===== src/rtl/spi_slave_rx.sv =====
// SPI mode-0 slave receiver: oversamples spi_clk/cs/mosi into clk, shifts in one MSB-first word per cs-low frame
// and returns tx_data on miso. Define SPI_SLAVE_LATE_CS_EN to accept a final rising edge that arrives after cs rises.
module spi_slave_rx #(
  parameter int DATA_WIDTH  = 8,
  parameter int SYNC_STAGES = 2
) (
  input  logic                  clk,
  input  logic                  reset,
  input  logic                  spi_clk,
  input  logic                  cs,
  input  logic                  mosi,
  output logic                  miso,
  input  logic [DATA_WIDTH-1:0] tx_data,
  output logic [DATA_WIDTH-1:0] rx_data,
  output logic                  rx_valid,
  output logic                  frame_err,
  output logic                  busy
);

  localparam int CNT_W   = $clog2(DATA_WIDTH + 1);
  localparam int FLUSH_W = $clog2(SYNC_STAGES + 2);
  localparam logic [CNT_W-1:0]   LAST_BIT     = CNT_W'(DATA_WIDTH - 1);
  localparam logic [FLUSH_W-1:0] FLUSH_CYCLES = FLUSH_W'(SYNC_STAGES + 1);

  typedef enum logic [1:0] {
    ST_IDLE  = 2'd0,
    ST_SHIFT = 2'd1,
    ST_DONE  = 2'd2
`ifdef SPI_SLAVE_LATE_CS_EN
    , ST_LATE = 2'd3
`endif
  } state_t;

  state_t state, next_state;

  logic [SYNC_STAGES-1:0] sclk_sync, cs_sync, mosi_sync;
  logic                   sclk_d, cs_d;
  logic [FLUSH_W-1:0]     flush_cnt;
  logic                   sclk_s, cs_s, mosi_s, sync_ok;
  logic                   sclk_rise, sclk_fall, cs_rise, cs_fall;

  logic [DATA_WIDTH-2:0]  rx_shift, tx_shift;
  logic [DATA_WIDTH-1:0]  rx_next, tx_next;
  logic [CNT_W-1:0]       bit_cnt;
  logic                   last_bit;

  logic start_frame, shift_in, shift_tx, word_done, err_set;

  // Synchronizers preset to idle pin levels so reset itself never looks like an edge.
  // NOTE: every clocked process uses non-blocking assignments so all flops update from pre-edge values.
  always_ff @(posedge clk) begin
    if (!reset) begin
      sclk_sync <= '0;
      cs_sync   <= '1;
      mosi_sync <= '1;
      sclk_d    <= 1'b0;
      cs_d      <= 1'b1;
      flush_cnt <= '0;
    end else begin
      sclk_sync <= {sclk_sync[SYNC_STAGES-2:0], spi_clk};
      cs_sync   <= {cs_sync[SYNC_STAGES-2:0], cs};
      mosi_sync <= {mosi_sync[SYNC_STAGES-2:0], mosi};
      sclk_d    <= sclk_s;
      cs_d      <= cs_s;
      if (flush_cnt != FLUSH_CYCLES) flush_cnt <= flush_cnt + 1'b1;
    end
  end

  assign sclk_s = sclk_sync[SYNC_STAGES-1];
  assign cs_s   = cs_sync[SYNC_STAGES-1];
  assign mosi_s = mosi_sync[SYNC_STAGES-1];

  // Edges are trusted only once the chain holds real pin samples; a cs already low at release is not a frame start.
  assign sync_ok   = (flush_cnt == FLUSH_CYCLES);
  assign sclk_rise = sync_ok &  sclk_s & ~sclk_d;
  assign sclk_fall = sync_ok & ~sclk_s &  sclk_d;
  assign cs_rise   = sync_ok &  cs_s   & ~cs_d;
  assign cs_fall   = sync_ok & ~cs_s   &  cs_d;

  assign last_bit = (bit_cnt == LAST_BIT);
  assign rx_next  = {rx_shift, mosi_s};
  assign tx_next  = {tx_shift, 1'b0};

  always_ff @(posedge clk) begin
    if (!reset) state <= ST_IDLE;
    else        state <= next_state;
  end

  // NOTE: each combinational block assigns defaults first so no path leaves a variable unassigned (no latches).
  always_comb begin
    next_state = state;
    case (state)
      ST_IDLE: if (cs_fall) next_state = ST_SHIFT;
      ST_SHIFT: begin
        if (sclk_rise && last_bit) begin
          next_state = cs_rise ? ST_IDLE : ST_DONE;
        end else if (cs_rise) begin
`ifdef SPI_SLAVE_LATE_CS_EN
          next_state = last_bit ? ST_LATE : ST_IDLE;
`else
          next_state = ST_IDLE;
`endif
        end
      end
      ST_DONE: if (cs_rise) next_state = ST_IDLE;
`ifdef SPI_SLAVE_LATE_CS_EN
      ST_LATE: begin
        if (sclk_rise)    next_state = ST_IDLE;
        else if (cs_fall) next_state = ST_SHIFT;
      end
`endif
      default: next_state = ST_IDLE;
    endcase
  end

  always_comb begin
    start_frame = 1'b0;
    shift_in    = 1'b0;
    shift_tx    = 1'b0;
    word_done   = 1'b0;
    err_set     = 1'b0;
    busy        = 1'b0;
    case (state)
      ST_IDLE: start_frame = cs_fall;
      ST_SHIFT: begin
        busy = 1'b1;
        // The final bit wins over a simultaneous cs rise; any earlier cs rise aborts the frame.
        if (sclk_rise && last_bit) begin
          shift_in  = 1'b1;
          word_done = 1'b1;
        end else if (cs_rise) begin
`ifdef SPI_SLAVE_LATE_CS_EN
          err_set = !last_bit;
`else
          err_set = 1'b1;
`endif
        end else begin
          shift_in = sclk_rise;
          shift_tx = sclk_fall && (bit_cnt != '0);
        end
      end
      ST_DONE: busy = 1'b1;
`ifdef SPI_SLAVE_LATE_CS_EN
      ST_LATE: begin
        busy = 1'b1;
        if (sclk_rise) begin
          word_done = 1'b1;
        end else if (cs_fall) begin
          err_set     = 1'b1;
          start_frame = 1'b1;
        end
      end
`endif
      default: busy = 1'b0;
    endcase
  end

  // tx_shift holds the bits still to send after the one currently on miso.
  always_ff @(posedge clk) begin
    if (!reset) begin
      miso      <= 1'b1;
      rx_data   <= '0;
      rx_valid  <= 1'b0;
      frame_err <= 1'b0;
      rx_shift  <= '0;
      tx_shift  <= '0;
      bit_cnt   <= '0;
    end else begin
      rx_valid  <= word_done;
      frame_err <= err_set;

      if (start_frame) begin
        tx_shift <= tx_data[DATA_WIDTH-2:0];
        bit_cnt  <= '0;
      end else begin
        if (shift_in) begin
          rx_shift <= rx_next[DATA_WIDTH-2:0];
          bit_cnt  <= bit_cnt + 1'b1;
        end
        if (shift_tx) tx_shift <= tx_next[DATA_WIDTH-2:0];
      end

      if (word_done) rx_data <= rx_next;

      if (start_frame)                 miso <= tx_data[DATA_WIDTH-1];
      else if (shift_tx)               miso <= tx_next[DATA_WIDTH-1];
      else if (next_state != ST_SHIFT) miso <= 1'b1;
    end
  end

endmodule

===== config.mk =====
export PLATFORM = ihp-sg13g2
export DESIGN_NAME = spi_slave_rx
export DESIGN_NICKNAME = d
export VERILOG_FILES = /design/src/rtl/spi_slave_rx.sv
export SDC_FILE = /design/constraint.sdc
export NUM_CORES = 1
export LEC_CHECK = 0
export BUFFER_PORTS_ARGS = -buffer_cell sg13g2_buf_1
export CAP_MARGIN = 10
export CORE_UTILIZATION = 50
export CTS_BUF_LIST = sg13g2_buf_8 sg13g2_buf_16
export CTS_CLUSTER_DIAMETER = 150
export DETAILED_ROUTE_END_ITERATION = 8
export GPL_TIMING_DRIVEN = 1
export HOLD_SLACK_MARGIN = 0.06
export PLACE_DENSITY = 0.73
export SYNTH_ARGS = -nofsm -noshare
export SYNTH_HDL_FRONTEND = slang
export SYNTH_SLANG_ARGS = --single-unit

===== constraint.sdc =====
create_clock -name clk -period 1.57 [get_ports clk]
set_input_delay 0.157 -clock clk [delete_from_list [all_inputs] [get_ports clk]]
set_output_delay 0.157 -clock clk [all_outputs]
set_load 0.01 [all_outputs]

After elaboration in Yosys (flattened, before gate mapping)
Cells that the tools add are included.

word-level totals
  register bits = 41
  bits of input ports = 13

operators by class
  $add $sub $neg = 2
  eq/ne operators = 6
  multiplexer cells = 21
  bitwise logic cells = 15
  reductions and logical operators = 10

operator list
  cell                                                             count
  1-bit 2-to-1 mux                                                 14
  7-bit 2-to-1 mux                                                 2
  1-bit AND                                                        8
  2-bit 2-to-1 mux                                                 4
  1-bit inverter                                                   7
  2-bit case mux with 3 select lines                               1
  4-bit by 1-bit adder with 4-bit output, second input constant    1
  2-bit == test, second input constant                             2
  4-bit by 3-bit == test with 1-bit output, second input constant  1
  4-bit nonzero test                                               1
  2-bit OR reduction                                               2
  3-bit nonzero test                                               1
  3-bit OR reduction                                               1
  2-bit by 1-bit adder with 2-bit output, second input constant    1
  2-bit by 1-bit == test with 1-bit output, second input constant  1
  1-bit logical AND                                                2
  2-bit logical NOT                                                1
  2-bit by 1-bit != test with 1-bit output, second input constant  1
  2-bit != test, second input constant                             1
  2-bit AND reduction                                              1
  2-bit nonzero test                                               1

Logic depth before layout (Yosys ltp)
Gate-level depths: netlist of the first run.

  depth in word-level cells = 10
  depth in mapped cells = 6
  mapped depth without buffers = 5

Least setup slack after synthesis of the first run
Ideal clock, no wire load.

  path kind = reg-to-reg
  start = register flush_cnt[1]
  end = register rx_shift[6]
  library setup time = 117 ps
  arrival = 1053 ps
  data required time = 1453 ps
  slack = 400 ps
  cell stages (with the launch flop) = 6
  cell sequence = dfrbpq_1 -> nand4_1 -> o21ai_1 -> buf_8 -> mux2_1 -> and2_1

on the way
  cells in the longest elaborated chain, start to end = 7
  elaborated cells between the ends (all ways) = 14
  those cells by class = 1 x eq/ne; 4 x mux; 7 x bitwise; 2 x reduce/logical

ends and longest elaborated chain
  item                                                   line      text
  from (decl)                                            38        logic [FLUSH_W-1:0] flush_cnt;
  from (signal assigned)                                 65        if (flush_cnt != FLUSH_CYCLES) flush_cnt <= flush_cnt + 1'b1;
  2-bit == test *                                        74        assign sync_ok = (flush_cnt == FLUSH_CYCLES);
  1-bit AND (on tied branches) (2 in series)             75, 77
  1-bit 2-to-1 mux or 1-bit logical AND (tied branches)  131, 128
  1-bit 2-to-1 mux                                       128       if (sclk_rise && last_bit) begin
  1-bit 2-to-1 mux                                       123       case (state)
  2-bit AND reduction (no source line) *                 -
  to (signal assigned)                                   177       rx_shift <= rx_next[DATA_WIDTH-2:0];
  to (decl)                                              42        logic [DATA_WIDTH-2:0] rx_shift, tx_shift;

Every way passes the cells marked *; elsewhere a longest branch is shown, timed or not.
A chain may end at the register's enable or synchronous reset.

Final worst setup path of the first run
  start = register flush_cnt[1]
  end = register rx_shift[3]

The elaborated chain is that of the path after synthesis.

==> results of run 1 <==
==> cell families after synthesis <==
logic type,count (synthesis)
DFF,41
AOI/OAI and AO/OA,21
and+or+nand+nor,62
xor gates and xnor gates,1
muxes,21
other,1
buffers and inverters,22
==> layout by cell type, fill, tap and decap left out, drive strengths merged, types with 9 or more instances in the layout <==
master,Yosys,routed
dfrbpq,41,41
mux2,21,21
o21ai,10,10
inv,13,20
nand2b,9,9
a21oi,10,10
tiehi,1,41
and2,18,18
buf,9,44
==> layout make-up <==
cell class	count	area, um2	area share
tie cells	41	298	0.0733
inverters	13	72.6	0.0179
flip-flops and latches	41	2010	0.495
clock inverters	7	38.1	0.00939
repair buffers	35	256	0.0630
multi-input cells	105	1170	0.289
clock buffers	9	212	0.0523
==> worst max path at each step <==
stage / slack, ps / from / cells after the start / end
2_1_floorplan: 400 / flush_cnt[1] / 5 / rx_shift[6]
3_3_place_gp: 350 / flush_cnt[1] / 6 / tx_shift[6]
3_5_place_dp: 330 / flush_cnt[1] / 5 / rx_shift[3]
4_1_cts: 330 / flush_cnt[1] / 5 / rx_shift[3]
5_1_grt: 190 / flush_cnt[1] / 6 / tx_shift[2]
6_report: 320 / flush_cnt[1] / 5 / rx_shift[3]
==> power by group <==
group | total (uW) | switching [uW] | internal (uW)
combinational | 46.9 | 31.7 | 15.2
clock | 701 | 267 | 434
sequential | 1420 | 5.40 | 1410
==> state kept, by name (all words and copies together) (netlist names), 2 cells and up <==
name,flops
rx_data,8
rx_shift,7
tx_shift,7
bit_cnt,4
cs_sync,2
flush_cnt,2
mosi_sync,2
sclk_sync,2
state,2
==> per-layer routing <==
metal / share of wire / track usage / wire length, um
Metal2: 0.59 / 0.132 / 2690
Metal3: 0.41 / 0.0788 / 1880
Metal4: 0.0015 / 0 / 7
Metal5: 0 / 0 / 0
==> stage by stage <==
step	cells	total power, uW	utilization	cell area [um2]	worst slack (ps)
2_1_floorplan	209	1460	-	3660	400
3_5_place_dp	235	1480	0.588	3810	330
4_1_cts	251	2190	0.627	4060	331
5_1_grt	251	2230	0.627	4060	185
3_3_place_gp	235	1480	0.588	3810	352
6_report	251	2170	0.627	4060	322
==> results by group, run 1 <==
Yosys
  • Multiplexer area fraction after synthesis: 0.113
  • Synth area leaders: dfrbpq_1 (60%), mux2_1 (11%), and2_1 (4.8%)
  • Largest family of logic cells by synthesized area: simple AND/OR/NAND/NOR gates
  • Most frequent cell after synthesis: dfrbpq_1
  • Top cells by count, synth: dfrbpq_1 (41), mux2_1 (21), and2_1 (18)
  • Compound-Gate Fraction of Synth Area: 0.0571
  • Ys Warns: 1
  • Post-Synthesis Cells: 169
  • Simple-gate portion of the synthesized area: 0.174
  • Flops & latches, synth: 41
  • Sequential share of the synthesized area: 0.596
  • Avg Synthesized Cell Area: 19.9 um2
  • Mapped cell area: 3370 um2
  • Post-synthesis xor/xnor area fraction: 0.00431
  • Unique cell type count in the Yosys netlist: 27
  • Area leader, netlist: dfrbpq_1
  • Area share of the largest cell type after synthesis: 0.596
  • Top FF cell, synth: dfrbpq_1

Critical path
  • Crit path required time: 1630 ps
  • R2R Path Start: flush_cnt[1]
  • Delay-heaviest family, CP: buffers and inverters
  • Reg2reg end: rx_shift[3]
  • Setup CP Type: reg2reg
  • CP Capture Type: flop
  • Reg2Reg Depth: 5
  • Worst setup SP type: flop
  • Flop-to-flop setup slack: 320 ps
  • Critical Path, Cell by Cell: nand4_1 > o21ai_1 > buf_1 > mux2_1 > and2_1
  • CP Max Fanout: 8
  • Bufs and invs on worst path: 1
  • CP peak stage delay: 260 ps
  • Slowest CP cell: buf_1
  • Crit path arrival time: 1300 ps

Detailed routing
  • Final wirelength: 4580 um
  • DR iter-0 viols: 54
  • Final ANT Viol Nets: 0
  • Number of remaining DRC errors: 0
  • Via/cell ratio: 4.72
  • Vias: 1184
  • Average wire per standard cell: 18.2 um
  • First-pass DRT Iterations: 4

Placement
  • Routability Congestion: 0.458
  • PortBufs: 24
  • Post-detail-place hpwl: 3540 um

Die
  • Core region area: 6480 um2
  • Die Y: 117 um
  • Die area: 13700 um2
  • I/O pin cnt: 25
  • Die W: 117 um
  • Well Taps: 0
  • # rows: 21
  • Initial Utilization: 0.520

Worst hold path
  • Hold Path Origin: spi_clk
  • Min-Delay Endpoint: sclk_sync[0]
  • Worst min path class: in2reg
  • Hold path depth: 2

STA
  • RSZ-0062 raised after global routing: no
  • Max-slew headroom: 0.889
  • Setup TNS Final: 0 ps
  • Max frequency: 801 MHz
  • Worst hold slack: 139 ps
  • Slew @ Worst Pin: 278 ps
  • Final period utilization: 0.795
  • Final setup vio count: 0
  • Hold Vio Cnt, Final: 0
  • Min Tclk post-route: 1250 ps
  • Worst Clk Skew: 3.82 ps
  • Max Transition Viols Final: 0
  • Max-fanout violation count: 0

Flow run
  • Max-Cap Viols: 0

Global route
  • GRT overflow: 0
  • Vias in the first global route: 1275
  • Pin count of the biggest net entering global routing: 9
  • Total track usage: 0.0509
  • Initial antenna violation count: 0
  • Global-route wire length before repair: 7570 um

Power
  • LEAKAGE: 0.160 uW
  • Max IR drop VDD: 5.12 mV
  • PD cells: 534 nW/um2

Finish
  • Ant. Diodes: 0
  • # nets final: 259
  • Synth-to-Final Area Change: 20.5%
  • Filler Cell Count: 376
  • Ratio of cells with drive above 1 in the final layout: 0.0518

Clocking
  • Worst-case clock buffer depth: 2
  • Cts bufs inserted: 9
  • CTS Root Cell: buf_8
  • Sinks on Clock Net: 41
  • Clk Latency, worst-skew pair: 170 ps
  • H-tree depth: 3
  • CTS tree: built
  • Post-CTS Hold Buffers: 0
  • Worst-path clk slew: 30 ps
  • Post-cts sizing count: 0
  • Post-CTS Setup Bufs: 0

Status
  • Status: finished clean
No activity file was read; power rests on OpenSTA's default activity.
==> run 2: changes to the inputs <==
- PLACE_DENSITY: 0.73 -> 0.76
- clock period: 1.57 -> 1.1 ns (I/O delays scaled with it)
==> run 2 against run 1 <==
  * Clock power up 46%
  * Sequential cell count unchanged
  * Non-clock buffer count is 18 higher
  * Total power rose by 44%
  * Worst setup slack lost 310 ps
  * Largest cell class unchanged
==> results by group, run 2 (same netlist as run 1, synthesis figures left out) <==
Detailed routing
  • Average wire per standard cell: 19.7 um
  • Vias: 1340
  • First-pass DRT Iterations: 4
  • Number of remaining DRC errors: 0
  • Final ANT Viol Nets: 0
  • Via/cell ratio: 4.98
  • Final wirelength: 5310 um
  • DR iter-0 viols: 46

Clocking
  • Clk Latency, worst-skew pair: 170 ps
  • Worst-case clock buffer depth: 2
  • Sinks on Clock Net: 41
  • CTS Root Cell: buf_8
  • CTS tree: built
  • Cts bufs inserted: 9
  • Worst-path clk slew: 30 ps
  • H-tree depth: 3

STA
  • Final setup vio count: 0
  • RSZ-0062 raised after global routing: yes
  • Slew @ Worst Pin: 274 ps
  • Max-fanout violation count: 0
  • Max frequency: 918 MHz
  • Max Transition Viols Final: 0
  • Max-slew headroom: 0.891
  • Worst Clk Skew: 2.77 ps
  • Min Tclk post-route: 1090 ps
  • Worst hold slack: 86.4 ps
  • Final period utilization: 0.990
  • Hold Vio Cnt, Final: 0

Placement
  • Placed insts: 247
  • PortBufs: 24
  • Post-detail-place hpwl: 3890 um
  • Placed cell area: 3920 um2
  • Routability Congestion: 0.468

Die
  • # rows: 21
  • Initial Utilization: 0.520
  • Die area: 13700 um2
  • I/O pin cnt: 25
  • Core region area: 6480 um2
  • Well Taps: 0
  • Die Y: 117 um
  • Die W: 117 um

Power
  • PD cells: 728 nW/um2
  • Max IR drop VDD: 8.40 mV
  • LEAKAGE: 0.158 uW
  • Overall power: 3130 uW

Finish
  • Most common cell after layout, fill and taps aside: buf_1
  • Largest reg by FF count: rx_data
  • Final Cell Area: 4290 um2
  • Ant. Diodes: 0
  • Non-filler cells, final: 269
  • Commonest non-fill, non-tap cells in the layout: buf_1 (45), tiehi (41), dfrbpq_1 (36)
  • Biggest regs: rx_data x8, rx_shift x7, tx_shift x7
  • Ratio of cells with drive above 1 in the final layout: 0.126
  • Number of flip-flops in the largest register: 8
  • Multi-input logic area: 1240 um2
  • Reg area: 2020 um2
  • # nets final: 277
  • Filler Cell Count: 323
  • Synth-to-Final Area Change: 27.5%

Critical path
  • CP Max Fanout: 7
  • Worst setup SP type: flop
  • Crit path required time: 1160 ps
  • Setup CP Type: reg2reg
  • Crit path arrival time: 1150 ps
  • CP Capture Type: flop

Global route
  • Vias in the first global route: 1425
  • Metal4 Use GR: 0
  • Metal2 GRT Util: 0.157
  • GRT overflow: 0
  • Metal3 GRT Util: 0.0870
  • Busiest grt layer: Metal2
  • Total track usage: 0.0587
  • Initial antenna violation count: 0
  • Pin count of the biggest net entering global routing: 9
  • Global-route wire length before repair: 8610 um

Status
  • Status: finished clean

Worst hold path
  • Worst min path class: in2reg

Flow run
  • Max-Cap Viols: 0
==> run 2: changes by cell type in the layout (fill, tap and decap cells not counted), sizes merged <==
cell  delta
buf     +18
==> run 2: power breakdown <==
part	switching, uW	internal, uW	total, uW
clock	401	620	1020
combinational	50.2	25.7	75.9
sequential	8.06	2020	2030
total	459	2670	3130
==> run 2: area by class of cell <==
cell class | instances | share of cell area
sequential | 41 | 0.470
multi-input combinational | 105 | 0.288
timing repair buffer | 53 | 0.0976
tie | 41 | 0.0693
clock buffer | 9 | 0.0495
inverter | 13 | 0.0169
clock inverter | 7 | 0.00888
==> run 2: worst paths after layout <==
path / slack (ps) / end / from / cells past startpoint
max reg2reg: 10 / rx_shift[0] / bit_cnt[1] / 6
min reg2reg: 270 / mosi_sync[1] / mosi_sync[0] / 1
max: 10 / rx_shift[0] / bit_cnt[1] / 6
min: 90 / mosi_sync[0] / mosi / 2
==> run 2: stage by stage <==
stage          TNS [ps]   util  setup WS (ps)
2_1_floorplan      -246      -          -53.9
3_3_place_gp          0  0.606           49.1
3_5_place_dp          0  0.606           20.2
4_1_cts               0  0.645           12.6
5_1_grt           -1040  0.663          -82.2
6_report              0  0.663           10.6
==> run 2: timing repair <==
action                     in CTS  in global routing
setup buffers                   0                  6
resized for setup               0                 16
setup endpoints to repair       0                 24
hold buffers                    0                  0
==> run 2: worst max-delay path, stage by stage (launching register included) <==
cell	delay [ps]
dfrbpq_1	230
nand3_1	150
nor2_2	110
o21ai_1	130
buf_8	120
mux2_1	140
and2_1	90
==> run 2: layer usage <==
metal / wire (um) / part of all wire / vias to the layer above
Metal1: - / - / 756
Metal5: 0 / 0 / -
Metal4: 141 / 0.027 / 0
Metal3: 2190 / 0.41 / 16
Metal2: 2980 / 0.56 / 568
==> run 3: changes to the inputs <==
- CTS_BUF_LIST: sg13g2_buf_8 sg13g2_buf_16 -> sg13g2_buf_4 sg13g2_buf_8
- RECOVER_POWER: not set -> 50
==> run 3 against run 2 <==
  * Routed wire length decreased by 2.5%
  * Critical endpoint is now rx_shift[2]
  * Sequential cell count is the same
  * Critical path type unchanged
  * Largest cell class unchanged
  * Die area unchanged
  * Design area decreased by 1.6%
==> results by group, run 3 (same netlist as run 1, synthesis figures left out) <==
STA
  • Max-fanout violation count: 0
  • Worst hold slack: 75.4 ps
  • Worst Clk Skew: 5.70 ps
  • Min Tclk post-route: 1090 ps
  • Slew @ Worst Pin: 276 ps
  • Final setup vio count: 0
  • Max Transition Viols Final: 0
  • Max-slew headroom: 0.890
  • Hold Vio Cnt, Final: 0
  • Max frequency: 921 MHz
  • RSZ-0062 raised after global routing: yes
  • Final period utilization: 0.988

Clocking
  • Sinks on Clock Net: 41
  • Cts bufs inserted: 9
  • Worst-path clk slew: 50 ps
  • CTS tree: built
  • Clk Latency, worst-skew pair: 230 ps
  • Worst-case clock buffer depth: 2
  • CTS Root Cell: buf_4
  • H-tree depth: 3

Die
  • Die Y: 117 um
  • Initial Utilization: 0.520
  • Die area: 13700 um2
  • Well Taps: 0
  • Die W: 117 um
  • Core region area: 6480 um2
  • I/O pin cnt: 25
  • # rows: 21

Detailed routing
  • Final wirelength: 5170 um
  • Routed wl Metal3: 2140 um
  • First-pass DRT Iterations: 4
  • Final ANT Viol Nets: 0
  • Number of remaining DRC errors: 0
  • DR iter-0 viols: 100
  • Vias: 1331
  • Average wire per standard cell: 19.2 um
  • Via/cell ratio: 4.93
  • WL Metal2: 2950 um
  • Routed length on Metal4: 76 um

Finish
  • Final Cell Area: 4220 um2
  • Ant. Diodes: 0
  • # nets final: 278
  • Ratio of cells with drive above 1 in the final layout: 0.104
  • Commonest non-fill, non-tap cells in the layout: buf_1 (46), tiehi (41), dfrbpq_1 (36)
  • Biggest regs: rx_data x8, rx_shift x7, tx_shift x7
  • Synth-to-Final Area Change: 25.4%
  • Largest reg by FF count: rx_data
  • Most common cell after layout, fill and taps aside: buf_1
  • Number of flip-flops in the largest register: 8

Critical path
  • Slowest CP cell: dfrbpq_2
  • CP Max Fanout: 7
  • Delay-heaviest family, CP: buffers and inverters
  • Crit path arrival time: 1200 ps
  • Setup CP Type: reg2reg
  • Bufs and invs on worst path: 2
  • Worst setup SP type: flop
  • CP Capture Type: flop
  • Crit path required time: 1210 ps
  • Critical Path, Cell by Cell: nand4_1 > buf_1 > o21ai_1 > buf_8 > mux2_1 > and2_1
  • CP peak stage delay: 210 ps

Power
  • Max IR drop VDD: 4.38 mV
  • Overall power: 2760 uW
  • LEAKAGE: 0.159 uW
  • PD cells: 654 nW/um2

Global route
  • GRT overflow: 0
  • Total track usage: 0.0587
  • Global-route wire length before repair: 8650 um
  • Pin count of the biggest net entering global routing: 9
  • Initial antenna violation count: 0
  • Vias in the first global route: 1415

Flow run
  • Max-Cap Viols: 0

Placement
  • Post-detail-place hpwl: 3890 um
  • Routability Congestion: 0.468
  • Placed cell area: 3920 um2
  • PortBufs: 24

Worst hold path
  • Worst min path class: in2reg

Status
  • Status: finished clean
-- run 3: cell count changes in the layout (fill, tap and decap cells not counted) --
cell	previous run	this run
dlygate4sd3_1	0	3
nand2b_2	0	1
buf_1	45	46
buf_4	1	10
nand2b_1	9	8
buf_8	10	1
a21oi_1	6	10
buf_2	6	3
a21oi_2	4	0
-- run 3: repair_timing --
action | 4_1_cts | 5_1_grt
cloned | 0 | 0
setup buffers | 0 | 4
hold endpoints to repair | 3 | 0
endpoints found under the setup margin | 1 | 26
hold buffers | 3 | 0
gates resized for setup | 1 | 10
pin swaps | 0 | 5
-- run 3: where the power goes --
part           switching, uW  internal, uW
logic                   50.0          30.8
registers               7.98          2010
clock network            339           319
total                    397          2360
-- run 3: cell type report --
class,count,area [um2]
inverters,13,72.6
repair buffers,54,448
flip-flops and latches,41,2020
multi-input cells,105,1220
tie cells,41,298
clock buffers,9,131
clock inverters,7,38.1
fillers,336,2250
-- run 3: final timing paths --
kind	to	slack, ps	cells past startpoint	start
max	rx_shift[2]	10	6	flush_cnt[1]
min	tx_shift[0]	80	3	tx_data[0]
max reg2reg	rx_shift[2]	10	6	flush_cnt[1]
min reg2reg	sclk_sync[1]	270	1	sclk_sync[0]
-- run 3: tightest hold or removal path, stage by stage --
cell	delay, ps
buf_1	60
a22oi_1	70
nor2_1	40
-- run 3: per-layer routing --
layer,vias up,track usage,share of wire
Metal3,25,0.0891,0.41
Metal5,-,0,0.0025
Metal2,548,0.154,0.57
Metal1,756,-,-
Metal4,2,0,0.015
-- run 3: stage by stage --
stage	setup TNS [ps]	std cells	util	setup slack, ps
floorplan	-246	209	-	-53.9
global placement	0	247	0.606	49.1
detailed placement	0	247	0.606	20.2
CTS	0	266	0.640	4.57
global route	-689	270	0.652	-64.4
finish	0	270	0.652	13.7
